[src/rtl/hba_arbiter.sv]
// hba_arbiter: round-robin arbiter that shares the HBA bus between
// NUM_MASTERS bus masters. Grants are registered and one-hot. The granted
// master's address, rnw, select and write data are AND-OR multiplexed onto
// the shared slave bus. With no grant held, every bus output is zero.
//
// Optional feature (compile-time macro HBA_ARB_TIMEOUT_EN):
//   A watchdog revokes a grant after TIMEOUT_CYCLES grant cycles without
//   hba_xferack and pulses arb_timeout for one cycle. Without the macro,
//   arb_timeout is tied low and hba_xferack is ignored.
//
// Ports:
//   hba_clk         bus clock, rising edge
//   hba_reset       synchronous active-high reset
//   master_request  per-master bus request
//   master_abus     packed per-master addresses (ADDR_WIDTH each)
//   master_rnw      per-master read-not-write
//   master_select   per-master transfer-in-progress
//   master_dbus     packed per-master write data (DBUS_WIDTH each)
//   hba_xferack     slave transfer-complete (watchdog only)
//   hba_mgrant      one-hot registered grant
//   hba_abus        address of the granted master
//   hba_rnw         rnw of the granted master
//   hba_select      select of the granted master
//   hba_mdbus       write data of the granted master
//   arb_busy        high while a grant is held
//   arb_owner       index of the current or last owner
//   arb_timeout     one-cycle watchdog pulse
module hba_arbiter #(
  parameter int unsigned NUM_MASTERS    = 2,
  parameter int unsigned DBUS_WIDTH     = 8,
  parameter int unsigned ADDR_WIDTH     = 12,
  parameter int unsigned TIMEOUT_CYCLES = 255
) (
  input  logic                              hba_clk,
  input  logic                              hba_reset,
  input  logic [NUM_MASTERS-1:0]            master_request,
  input  logic [NUM_MASTERS*ADDR_WIDTH-1:0] master_abus,
  input  logic [NUM_MASTERS-1:0]            master_rnw,
  input  logic [NUM_MASTERS-1:0]            master_select,
  input  logic [NUM_MASTERS*DBUS_WIDTH-1:0] master_dbus,
  input  logic                              hba_xferack,
  output logic [NUM_MASTERS-1:0]            hba_mgrant,
  output logic [ADDR_WIDTH-1:0]             hba_abus,
  output logic                              hba_rnw,
  output logic                              hba_select,
  output logic [DBUS_WIDTH-1:0]             hba_mdbus,
  output logic                              arb_busy,
  output logic [2:0]                        arb_owner,
  output logic                              arb_timeout
);

  localparam int unsigned OW = (NUM_MASTERS > 1) ? $clog2(NUM_MASTERS) : 1;

  typedef enum logic {IDLE, GRANT} state_t;

  state_t                 state_q, state_d;
  logic [NUM_MASTERS-1:0] grant_q, grant_d;
  logic [OW-1:0]          owner_q, owner_d;
  logic [OW-1:0]          last_q, last_d;
  logic                   timeout_q, timeout_d;

  logic                   win_found;
  logic [OW-1:0]          win_idx;
  logic                   owner_req;
  logic                   wd_expire;

`ifdef HBA_ARB_TIMEOUT_EN
  logic [15:0] wd_cnt_q, wd_cnt_d;

  // Expire in the grant cycle that would bring the count to the limit;
  // an xferack in that same cycle wins and clears the count instead.
  assign wd_expire = (state_q == GRANT) && !hba_xferack &&
                     (wd_cnt_q == 16'(TIMEOUT_CYCLES - 1));

  always_comb begin
    wd_cnt_d = '0;
    if (state_q == GRANT && !hba_xferack)
      wd_cnt_d = wd_cnt_q + 16'd1;
  end

  always_ff @(posedge hba_clk) begin
    if (hba_reset) wd_cnt_q <= '0;
    else           wd_cnt_q <= wd_cnt_d;
  end
`else
  logic unused_xferack;
  assign unused_xferack = hba_xferack | (TIMEOUT_CYCLES == 0);
  assign wd_expire      = 1'b0;
`endif

  assign owner_req = master_request[owner_q];

  // Round-robin scan: first requester strictly after the last owner,
  // wrapping, so the last owner itself is considered last.
  always_comb begin
    int unsigned idx;
    win_found = 1'b0;
    win_idx   = '0;
    for (int unsigned k = 1; k <= NUM_MASTERS; k++) begin
      idx = (32'(last_q) + k) % NUM_MASTERS;
      if (!win_found && master_request[idx[OW-1:0]]) begin
        win_found = 1'b1;
        win_idx   = idx[OW-1:0];
      end
    end
  end

  // State register
  always_ff @(posedge hba_clk) begin
    if (hba_reset) begin
      state_q   <= IDLE;
      grant_q   <= '0;
      owner_q   <= '0;
      last_q    <= OW'(NUM_MASTERS - 1);
      timeout_q <= 1'b0;
    end else begin
      state_q   <= state_d;
      grant_q   <= grant_d;
      owner_q   <= owner_d;
      last_q    <= last_d;
      timeout_q <= timeout_d;
    end
  end

  // Next-state logic
  always_comb begin
    state_d   = state_q;
    grant_d   = grant_q;
    owner_d   = owner_q;
    last_d    = last_q;
    timeout_d = 1'b0;
    case (state_q)
      IDLE: begin
        if (win_found) begin
          state_d = GRANT;
          for (int unsigned i = 0; i < NUM_MASTERS; i++)
            grant_d[i] = (OW'(i) == win_idx);
          owner_d = win_idx;
          last_d  = win_idx;
        end
      end
      GRANT: begin
        if (!owner_req || wd_expire) begin
          state_d   = IDLE;
          grant_d   = '0;
          // A normal release in the expiry cycle is not a timeout.
          timeout_d = owner_req;
        end
      end
      default: begin
        state_d = IDLE;
        grant_d = '0;
      end
    endcase
  end

  // Output logic: registered status plus AND-OR bus multiplexer
  always_comb begin
    hba_mgrant  = grant_q;
    arb_busy    = (state_q == GRANT);
    arb_owner   = 3'(owner_q);
    arb_timeout = timeout_q;
    hba_abus    = '0;
    hba_rnw     = 1'b0;
    hba_select  = 1'b0;
    hba_mdbus   = '0;
    for (int unsigned i = 0; i < NUM_MASTERS; i++) begin
      hba_abus   = hba_abus   | ({ADDR_WIDTH{grant_q[i]}} & master_abus[i*ADDR_WIDTH +: ADDR_WIDTH]);
      hba_rnw    = hba_rnw    | (grant_q[i] & master_rnw[i]);
      hba_select = hba_select | (grant_q[i] & master_select[i]);
      hba_mdbus  = hba_mdbus  | ({DBUS_WIDTH{grant_q[i]}} & master_dbus[i*DBUS_WIDTH +: DBUS_WIDTH]);
    end
  end

endmodule

[config.mk]
export PLATFORM = asap7
export DESIGN_NAME = hba_arbiter
export DESIGN_NICKNAME = d
export VERILOG_FILES = /design/src/rtl/hba_arbiter.sv
export SDC_FILE = /design/constraint.sdc
export NUM_CORES = 1
export LEC_CHECK = 0
export BUFFER_PORTS_ARGS = -buffer_cell BUFx4_ASAP7_75t_R
export CAP_MARGIN = 10
export CORE_MARGIN = 1
export CORE_UTILIZATION = 33
export CORNER = TC
export CTS_CLUSTER_DIAMETER = 10
export DETAILED_ROUTE_END_ITERATION = 8
export GPL_TIMING_DRIVEN = 0
export PLACE_DENSITY = 0.89
export SLEW_MARGIN = 0
export SYNTH_ARGS = -nofsm -noshare
export SYNTH_HDL_FRONTEND = slang
export SYNTH_SLANG_ARGS = --single-unit
[constraint.sdc]
# times in ps, capacitances in fF
create_clock -name hba_clk -period 165 [get_ports hba_clk]
set_clock_uncertainty 5 [all_clocks]
set_input_delay 8.25 -clock hba_clk [delete_from_list [all_inputs] [get_ports hba_clk]]
set_output_delay 8.25 -clock hba_clk [all_outputs]
set_load 1 [all_outputs]
==> results_dict.tcl, run 1 <==
set metrics [dict create \
    cts_root_buf "BUFx2" \
    place_inst 173 \
    dieArea_um2 46.1 \
    grt_pass1_wl_um 614 \
    cp_slowest_cell "DFFHQNx1" \
    drv_slew 0 \
    vias_per_cell 6.06 \
    ys_seq_area_share_pct 19.2 \
    grt_max_degree 11 \
    critPathArrivalTime_ps 193 \
    gr-total-overflow 0 \
    violations "negative setup slack" \
    track_usage_pct 11.5 \
    fmax_mhz 4860 \
    path_buf_inv 3 \
    die_w_um 6.79 \
    cp-startpoint "hba_mgrant[0]$_SDFFE_PP0P_" \
    ant_nets 0 \
    die_y_um 6.79 \
    nets 203 \
    worst_slew_pin_slew_ps 45.4 \
    place.gp.congestion 0.504 \
    placed_area_um2 16.1 \
    dr.pass1.iters 2 \
    finalHoldViolCount 0 \
    syn_to_final_growth_pct 152 \
    status "finished with violations" \
    relSlewSlack_pct 85.8 \
    cp.required_ps 152 \
    rows 17 \
    final_cell_count_no_fill 187 \
    cts.htree.levels 1 \
    worst_slack_ps -41.0 \
    fin_crit_sh_pct 125 \
    hp-class "primary input to flop" \
    num_io_pins 78 \
    cellPowerDensity_nw_per_um2 11300 \
    start_util_pct 34.8 \
    cp-start-kind "flop" \
    p_leak_nw 23.3 \
    core_area_um2 21.8 \
    critPathMaxStageDelay_ps 62 \
    maxCapViolCount 0 \
    vias 1134 \
    path_cells "INVx3, BUFx6f, AO22x2, BUFx6f" \
    numCtsBuffers 3 \
    drive_gt1_share_pct 85.6 \
    rsz0062_at_grt "true" \
    layout_min_cycle_time_ps 206 \
    clkTransAtPathRegs_ps 12 \
    worst_r2r_startpoint "hba_mgrant[1]$_SDFFE_PP0P_" \
    yosys_register_bits 5 \
    n_fill_cell 76 \
    fin_tns_setup_ps -876 \
    first_iter_violations 13 \
    cts.sinks 5 \
    ir_worst_vdd_uv 4240 \
    wl_um 442 \
    diodes 0 \
    insertion_delay_ps 36 \
    cts_tree "built" \
    cpMostUsedCell "BUFx6f" \
    ys_types 17 \
    crit_type "flop to output pin" \
    cp_max_fo 8 \
    netlist_area_um2 7.58 \
    drc_errors 0 \
    wl_per_cell_um 2.36 \
    dp_hpwl_um 300 \
    portBuffers 73 \
    yosys_warnings 1 \
    end_kind "output pin" \
    setup_violations 26 \
    synth_area_per_cell_um2 0.118 \
    synthCells 64 \
    crit_family "buffers and inverters" \
    cts_buffer_depth 2 \
    final_area_um2 19.1 \
    power_mw 0.215 \
    ff2ff_setup_slack_ps -24 \
    min_from "hba_reset" \
    grt_pass1_vias 1043 \
    fin_util_pct 87.4 \
]
-- synthesized netlist by cell type --
| cell type | instances | area share, % |
|---|---|---|
| AND2x4 | 1 | 1.9 |
| AND3x1 | 2 | 2.3 |
| AO22x1 | 22 | 38 |
| AO32x1 | 1 | 1.5 |
| BUFx2 | 6 | 5.8 |
| BUFx3 | 2 | 2.3 |
| BUFx6f | 1 | 1.9 |
| DFFHQNx1 | 5 | 19 |
| INVx1 | 7 | 4.0 |
| NAND2x1 | 1 | 1.2 |
| NOR2x1 | 4 | 4.6 |
| OA211x2 | 3 | 4.6 |
| OA21x2 | 5 | 6.7 |
| OA31x2 | 1 | 2.9 |
| OR2x2 | 1 | 1.2 |
| OR3x1 | 1 | 1.2 |
| TIELOx1 | 1 | 0.58 |
-- path summary, 6_finish.rpt --
check | to | depth (start not counted)
setup / recovery | hba_abus[4] | 4
hold / removal | last_q$_SDFFE_PP1P_ | 2
setup reg to reg | hba_mgrant[1]$_SDFFE_PP0P_ | 5
hold reg to reg | last_q$_SDFFE_PP1P_ | 2
-- worst reg2reg max path, stage by stage, from the launching register on --
cell and delay, ps:
DFFHQNx1 56, INVx2 24, BUFx3 24, BUFx3 17
AND3x1 26, OA31x2 27
-- layer usage --
layer	wire (um)	GRT usage (%)	vias up	share of wire, %
M7	0	0	-	0
M6	0	0	0	0
M5	23	3.61	0	5.2
M4	89	7.82	22	20
M3	182	20.9	120	41
M2	146	24.1	580	33
M1	-	-	412	-
-- cell type report --
type	count	area (um^2)	share of cell area (%)
Timing Repair Buffer	84	9.55	50.1
Multi-Input combinational cell	42	5.31	27.8
Sequential cell	5	1.46	7.65
Tap cell	34	0.991	5.20
Buffer	8	0.948	4.97
Inverter	7	0.394	2.06
Clock buffer	4	0.292	1.53
Tie cell	3	0.131	0.688
-- report_power, final --
part           switching (mW)  internal, mW
clock network          0.0155        0.0242
logic                  0.0415        0.0914
registers             0.00300        0.0397
-- sequential cells by signal, summed over array words and instances (netlist names) --
| signal | cells |
|---|---|
| last_q | 1 |
| arb_busy | 1 |
| hba_mgrant | 2 |
| owner_q | 1 |
-- repair_timing --
item | CTS | global route
setup buffers | 5 | 3
pin swaps | 18 | 2
hold buffers | 0 | 0
resized for setup | 82 | 7
endpoints found under the setup margin | 25 | 27
gates cloned | 3 | 1
-- cells by family (layout without fill, tap and decap cells) --
kind of cell	count (synthesis)	after routing	share of synthesized area, %
AO/OA/AOI/OAI	32	32	53.8
buffers and inverters	16	103	14.0
flip-flops	5	5	19.2
other	1	3	0.577
AND/OR/NAND/NOR	10	10	12.3
-- placed cells by master (no fill, tap or decap), types with 3 or more instances in the layout --
master and count:
AO22x2 20, BUFx2 8, BUFx3 7, BUFx4 48, BUFx4f 4, BUFx6f 29, DFFHQNx1 5, INVx1 3
NOR2x1 4, OA211x2 3, OA21x2 5, TIELOx1 3
-- per-stage QoR --
stage	worst slack [ps]	hold slack (ps)
global route	-44.4	2.96
CTS	-35.2	2.94
finish	-41.0	3.30
detailed placement	-17.4	40.7
global placement	-13.9	40.6
floorplan	6.60	17.2
Note: power is estimated with default switching activity, not from simulation.
==> inputs of run 2 (changes only) <==
--- a/config.mk
+++ b/config.mk
@@ -7,7 +7,7 @@
 export LEC_CHECK = 0
 export BUFFER_PORTS_ARGS = -buffer_cell BUFx4_ASAP7_75t_R
 export CAP_MARGIN = 10
-export CORE_MARGIN = 1
+export CORE_MARGIN = 0.5
 export CORE_UTILIZATION = 33
 export CORNER = TC
 export CTS_CLUSTER_DIAMETER = 10
==> results_dict.tcl, run 2 (synthesis results as in run 1) <==
set metrics [dict create \
    cts_buffer_depth 2 \
    drc_errors 0 \
    layout.cells.most_common "BUFx4" \
    worst_hold_path.endpoint "last_q$_SDFFE_PP1P_" \
    drive_gt1_share_pct 74.0 \
    status "finished with violations" \
    relSlewSlack_pct 85.8 \
    fin_tns_setup_ps -746 \
    hold_path_depth 2 \
    final_cell_mix "BUFx4, AO22x1, BUFx6f, BUFx2, BUFx3" \
    rsz0062_at_grt "true" \
    critPathArrivalTime_ps 190 \
    ir_worst_vdd_uv 3930 \
    setup_violations 25 \
    dp_hpwl_um 240 \
    gr-total-overflow 0 \
    numCtsBuffers 3 \
    worst_slack_ps -38.2 \
    final_cell_count_no_fill 184 \
    num_io_pins 78 \
    finalHoldViolCount 0 \
    wl_um 295 \
    syn_to_final_growth_pct 132 \
    ant_nets 0 \
    first_iter_violations 33 \
    p_leak_nw 19.1 \
    end_kind "output pin" \
    rr_endpoint "hba_mgrant[0]$_SDFFE_PP0P_" \
    cts_tree "built" \
    clkTransAtPathRegs_ps 13 \
    die_y_um 5.79 \
    portBuffers 73 \
    vias 1048 \
    rows 17 \
    place_inst 173 \
    power_mw 0.191 \
    min_from "hba_reset" \
    grt_pass1_vias 993 \
    drv_slew 0 \
    vias_per_cell 5.70 \
    grt_pass1_wl_um 456 \
    fin_crit_sh_pct 123 \
    hp-class "primary input to flop" \
    diodes 0 \
    cts.htree.levels 1 \
    grt_max_degree 11 \
    crit_type "flop to output pin" \
    layout_min_cycle_time_ps 203 \
    cts.sinks 5 \
    cp_max_fo 10 \
    insertion_delay_ps 36 \
    cp.required_ps 152 \
    place.gp.congestion 0.492 \
    start_util_pct 34.8 \
    cellPowerDensity_nw_per_um2 10900 \
    maxCapViolCount 0 \
    core_area_um2 21.8 \
    wl_per_cell_um 1.60 \
    largest_reg_flops 2 \
    die_w_um 5.79 \
    rr_worst_depth 4 \
    cts_hold_buf 0 \
    cts_root_buf "BUFx2" \
    worst_r2r_startpoint "arb_busy$_SDFF_PP0_" \
    cp-start-kind "flop" \
    ff2ff_setup_slack_ps -2 \
    violations "negative setup slack" \
    fmax_mhz 4920 \
    dr.pass1.iters 2 \
    nets 200 \
    dieArea_um2 33.6 \
    worst_slew_pin_slew_ps 45.3 \
    track_usage_pct 10.7 \
]
[run 2: cell types whose count changed in the layout (fill, tap and decap cells not counted)]
cell    previous run  this run
INVx3              2         0
BUFx4             48        66
BUFx6f            29         8
AO22x2            20         3
INVx2              2         4
AO22x1             2        19
[run 2: per-layer routing]
metal | wire, um | vias to the layer above | share of wire [%] | global-route usage [%]
M1 | - | 406 | - | -
M2 | 106 | 504 | 36 | 22.7
M3 | 120 | 105 | 41 | 19.3
M4 | 50 | 33 | 17 | 6.51
M5 | 18 | 0 | 6.1 | 4.26
M6 | 0 | 0 | 0 | 0
M7 | 0 | - | 0 | 0
[run 2: timing repair]
| item | 4_1_cts | 5_1_grt |
|---|---|---|
| cloned | 0 | 1 |
| setup buffers | 6 | 2 |
| gates resized for setup | 12 | 15 |
| setup endpoints to repair | 25 | 28 |
| pin swaps | 0 | 2 |
[run 2: report_power, final]
group / switching, mW / total, mW / internal (mW)
sequential: 0.00284 / 0.0425 / 0.0397
clock: 0.0156 / 0.0398 / 0.0243
combinational: 0.0326 / 0.109 / 0.0765
total: 0.0510 / 0.191 / 0.140
[run 2: how the worst max path moves through the flow]
stage / startpoint / end / slack (ps) / cells after the start
after floorplan: arb_busy$_SDFF_PP0_ / hba_mgrant[0]$_SDFFE_PP0P_ / 7 / 4
after global placement: hba_mgrant[1]$_SDFFE_PP0P_ / hba_select / -15 / 4
after detailed placement: hba_mgrant[1]$_SDFFE_PP0P_ / hba_select / -16 / 4
after CTS: hba_mgrant[1]$_SDFFE_PP0P_ / hba_mdbus[7] / -34 / 4
after global routing: hba_mgrant[0]$_SDFFE_PP0P_ / hba_abus[7] / -43 / 4
final: hba_mgrant[0]$_SDFFE_PP0P_ / hba_abus[7] / -38 / 4
[run 2: layout make-up]
| type | instances | area (um^2) |
|---|---|---|
| plain buffers | 8 | 0.948 |
| inverters | 7 | 0.365 |
| well taps | 34 | 0.991 |
| repair buffers | 81 | 8.33 |
| clock buffers | 4 | 0.292 |
| flip-flops and latches | 5 | 1.46 |
| tie cells | 3 | 0.131 |
| multi-input cells | 42 | 5.06 |
| fillers | 99 | 4.24 |
[run 2: critical path, cell delays in order (launching register included)]
cell and delay, ps:
DFFHQNx1 58, INVx2 16, BUFx6f 22, AO22x1 29
BUFx4 28
[run 2: through the flow]
| stage | util [%] | cell area, um^2 | hold slack, ps | worst slack (ps) |
|---|---|---|---|---|
| 4_1_cts | 78.7 | 17.2 | 3.71 | -33.6 |
| 6_report | 80.5 | 17.6 | 3.74 | -38.2 |
| 2_1_floorplan | - | 7.67 | 17.2 | 6.60 |
| 5_1_grt | 80.5 | 17.6 | 3.76 | -43.4 |
| 3_3_place_gp | 73.9 | 16.1 | 40.6 | -14.6 |
| 3_5_place_dp | 73.9 | 16.1 | 40.7 | -15.6 |
==> inputs of run 3 (changes only) <==
--- a/config.mk
+++ b/config.mk
@@ -13,7 +13,7 @@
 export CTS_CLUSTER_DIAMETER = 10
 export DETAILED_ROUTE_END_ITERATION = 8
 export GPL_TIMING_DRIVEN = 0
-export PLACE_DENSITY = 0.89
+export PLACE_DENSITY_LB_ADDON = 0.3
 export SLEW_MARGIN = 0
 export SYNTH_ARGS = -nofsm -noshare
 export SYNTH_HDL_FRONTEND = slang
==> results_dict.tcl, run 3 (synthesis results as in run 1) <==
set metrics [dict create \
    cts.sinks 5 \
    status "finished with violations" \
    nets 203 \
    die_y_um 5.79 \
    end_kind "output pin" \
    crit_type "flop to output pin" \
    ant_nets 0 \
    clkTransAtPathRegs_ps 13 \
    cp_max_fo 6 \
    maxCapViolCount 0 \
    rsz0062_at_grt "true" \
    dp_slack_ps -13.9 \
    critPathArrivalTime_ps 190 \
    fmax_mhz 4930 \
    sw_frac_of_total_pct 27.3 \
    vias_per_cell 6.14 \
    hold_ws_ps 3.78 \
    seq_power_share_pct 19.7 \
    wl_per_cell_um 1.97 \
    worst_slack_ps -38.0 \
    fin_util_pct 88.1 \
    drc_errors 0 \
    power_mw 0.216 \
    p_int_mw 0.157 \
    cts.htree.levels 1 \
    num_io_pins 78 \
    violations "negative setup slack" \
    highest-signal-layer "M5" \
    layout.cells.most_common "BUFx4" \
    drive_gt1_share_pct 86.9 \
    n_fill_cell 84 \
    rows 17 \
    switchingPower_mw 0.0590 \
    hp-class "primary input to flop" \
    routedLengthm2_um 131 \
    syn_to_final_growth_pct 153 \
    dieArea_um2 33.6 \
    place.gp.congestion 0.494 \
    drv_slew 0 \
    worst_slew_pin_slew_ps 45.0 \
    portBuffers 73 \
    p_leak_nw 23.8 \
    wl_m3_um 168 \
    relSlewSlack_pct 85.9 \
    setup_violations 26 \
    clkPwrFrac_pct 18.3 \
    diodes 0 \
    grt_pass1_vias 1004 \
    cts_buffer_depth 2 \
    ir_worst_vdd_uv 4580 \
    fin_crit_sh_pct 123 \
    numCtsBuffers 3 \
    first_iter_violations 2 \
    final_cell_mix "BUFx4, BUFx6f, AO22x2" \
    grt_pass1_wl_um 464 \
    start_util_pct 34.8 \
    track_usage_pct 10.9 \
    wl_um 369 \
    dr.pass1.iters 3 \
    insertion_delay_ps 36 \
    pwr-share-comb_pct 61.9 \
    gr-total-overflow 0 \
    vias 1149 \
    dr_wl_m4_um 52 \
    multi_input_area_um2 5.34 \
    core_area_um2 21.8 \
    cp-start-kind "flop" \
    fin_tns_setup_ps -835 \
    die_w_um 5.79 \
    grt_max_degree 11 \
    ff_latch_area_um2 1.46 \
    cts_root_buf "BUFx2" \
    finalHoldViolCount 0 \
    cellPowerDensity_nw_per_um2 11300 \
    layout_min_cycle_time_ps 203 \
    cp.required_ps 152 \
    largest_reg_flops 2 \
    cts_tree "built" \
    dp_hpwl_um 232 \
]
==> run 3: layout make-up <==
| class | instances | area share [%] |
|---|---|---|
| plain buffers | 8 | 4.93 |
| flip-flops and latches | 5 | 7.59 |
| well taps | 34 | 5.16 |
| repair buffers | 84 | 50.5 |
| tie cells | 3 | 0.683 |
| inverters | 7 | 1.90 |
| multi-input cells | 42 | 27.8 |
| clock buffers | 4 | 1.52 |
==> run 3: timing repair <==
| action | CTS | global route |
|---|---|---|
| hold buffers | 0 | 0 |
| cloned | 0 | 4 |
| pin swaps | 2 | 6 |
| endpoints found under the setup margin | 25 | 27 |
| gates resized for setup | 44 | 48 |
| setup buffers | 6 | 1 |
==> run 3: worst paths after layout <==
check / from / to / slack [ps] / cells past startpoint
setup / recovery: hba_mgrant[1]$_SDFFE_PP0P_ / hba_abus[6] / -38 / 4
hold / removal: hba_reset / last_q$_SDFFE_PP1P_ / 4 / 2
setup reg to reg: hba_mgrant[1]$_SDFFE_PP0P_ / hba_mgrant[1]$_SDFFE_PP0P_ / -13 / 4
hold reg to reg: owner_q$_SDFFE_PP0P_ / owner_q$_SDFFE_PP0P_ / 79 / 2
==> run 3: worst max-delay path, stage by stage, from the launching register on <==
cell	delay, ps
DFFHQNx1	58
INVx2	23
BUFx6f	26
AO22x2	28
BUFx6f	17
==> run 3: metal layers <==
layer	track usage [%]	vias up
M7	0	-
M6	0	0
M5	5.29	0
M4	4.38	32
M3	19.8	123
M2	24.6	582
M1	-	412
==> run 3: power groups by stage <==
stage / sequential (mW) / clock (mW) / combinational (mW)
6_report: 0.0426 / 0.0397 / 0.134
5_1_grt: 0.0427 / 0.0424 / 0.138
4_1_cts: 0.0424 / 0.0397 / 0.112
3_5_place_dp: 0.0431 / 0 / 0.0961
3_3_place_gp: 0.0430 / 0 / 0.0952
2_1_floorplan: 0.0428 / 0 / 0.0365
==> run 3: per-stage QoR <==
| stage | std cells | instance area (um^2) |
|---|---|---|
| 6_report | 187 | 19.2 |
| 3_3_place_gp | 173 | 16.1 |
| 3_5_place_dp | 173 | 16.1 |
| 4_1_cts | 182 | 17.7 |
| 2_1_floorplan | 66 | 7.67 |
| 5_1_grt | 187 | 19.2 |
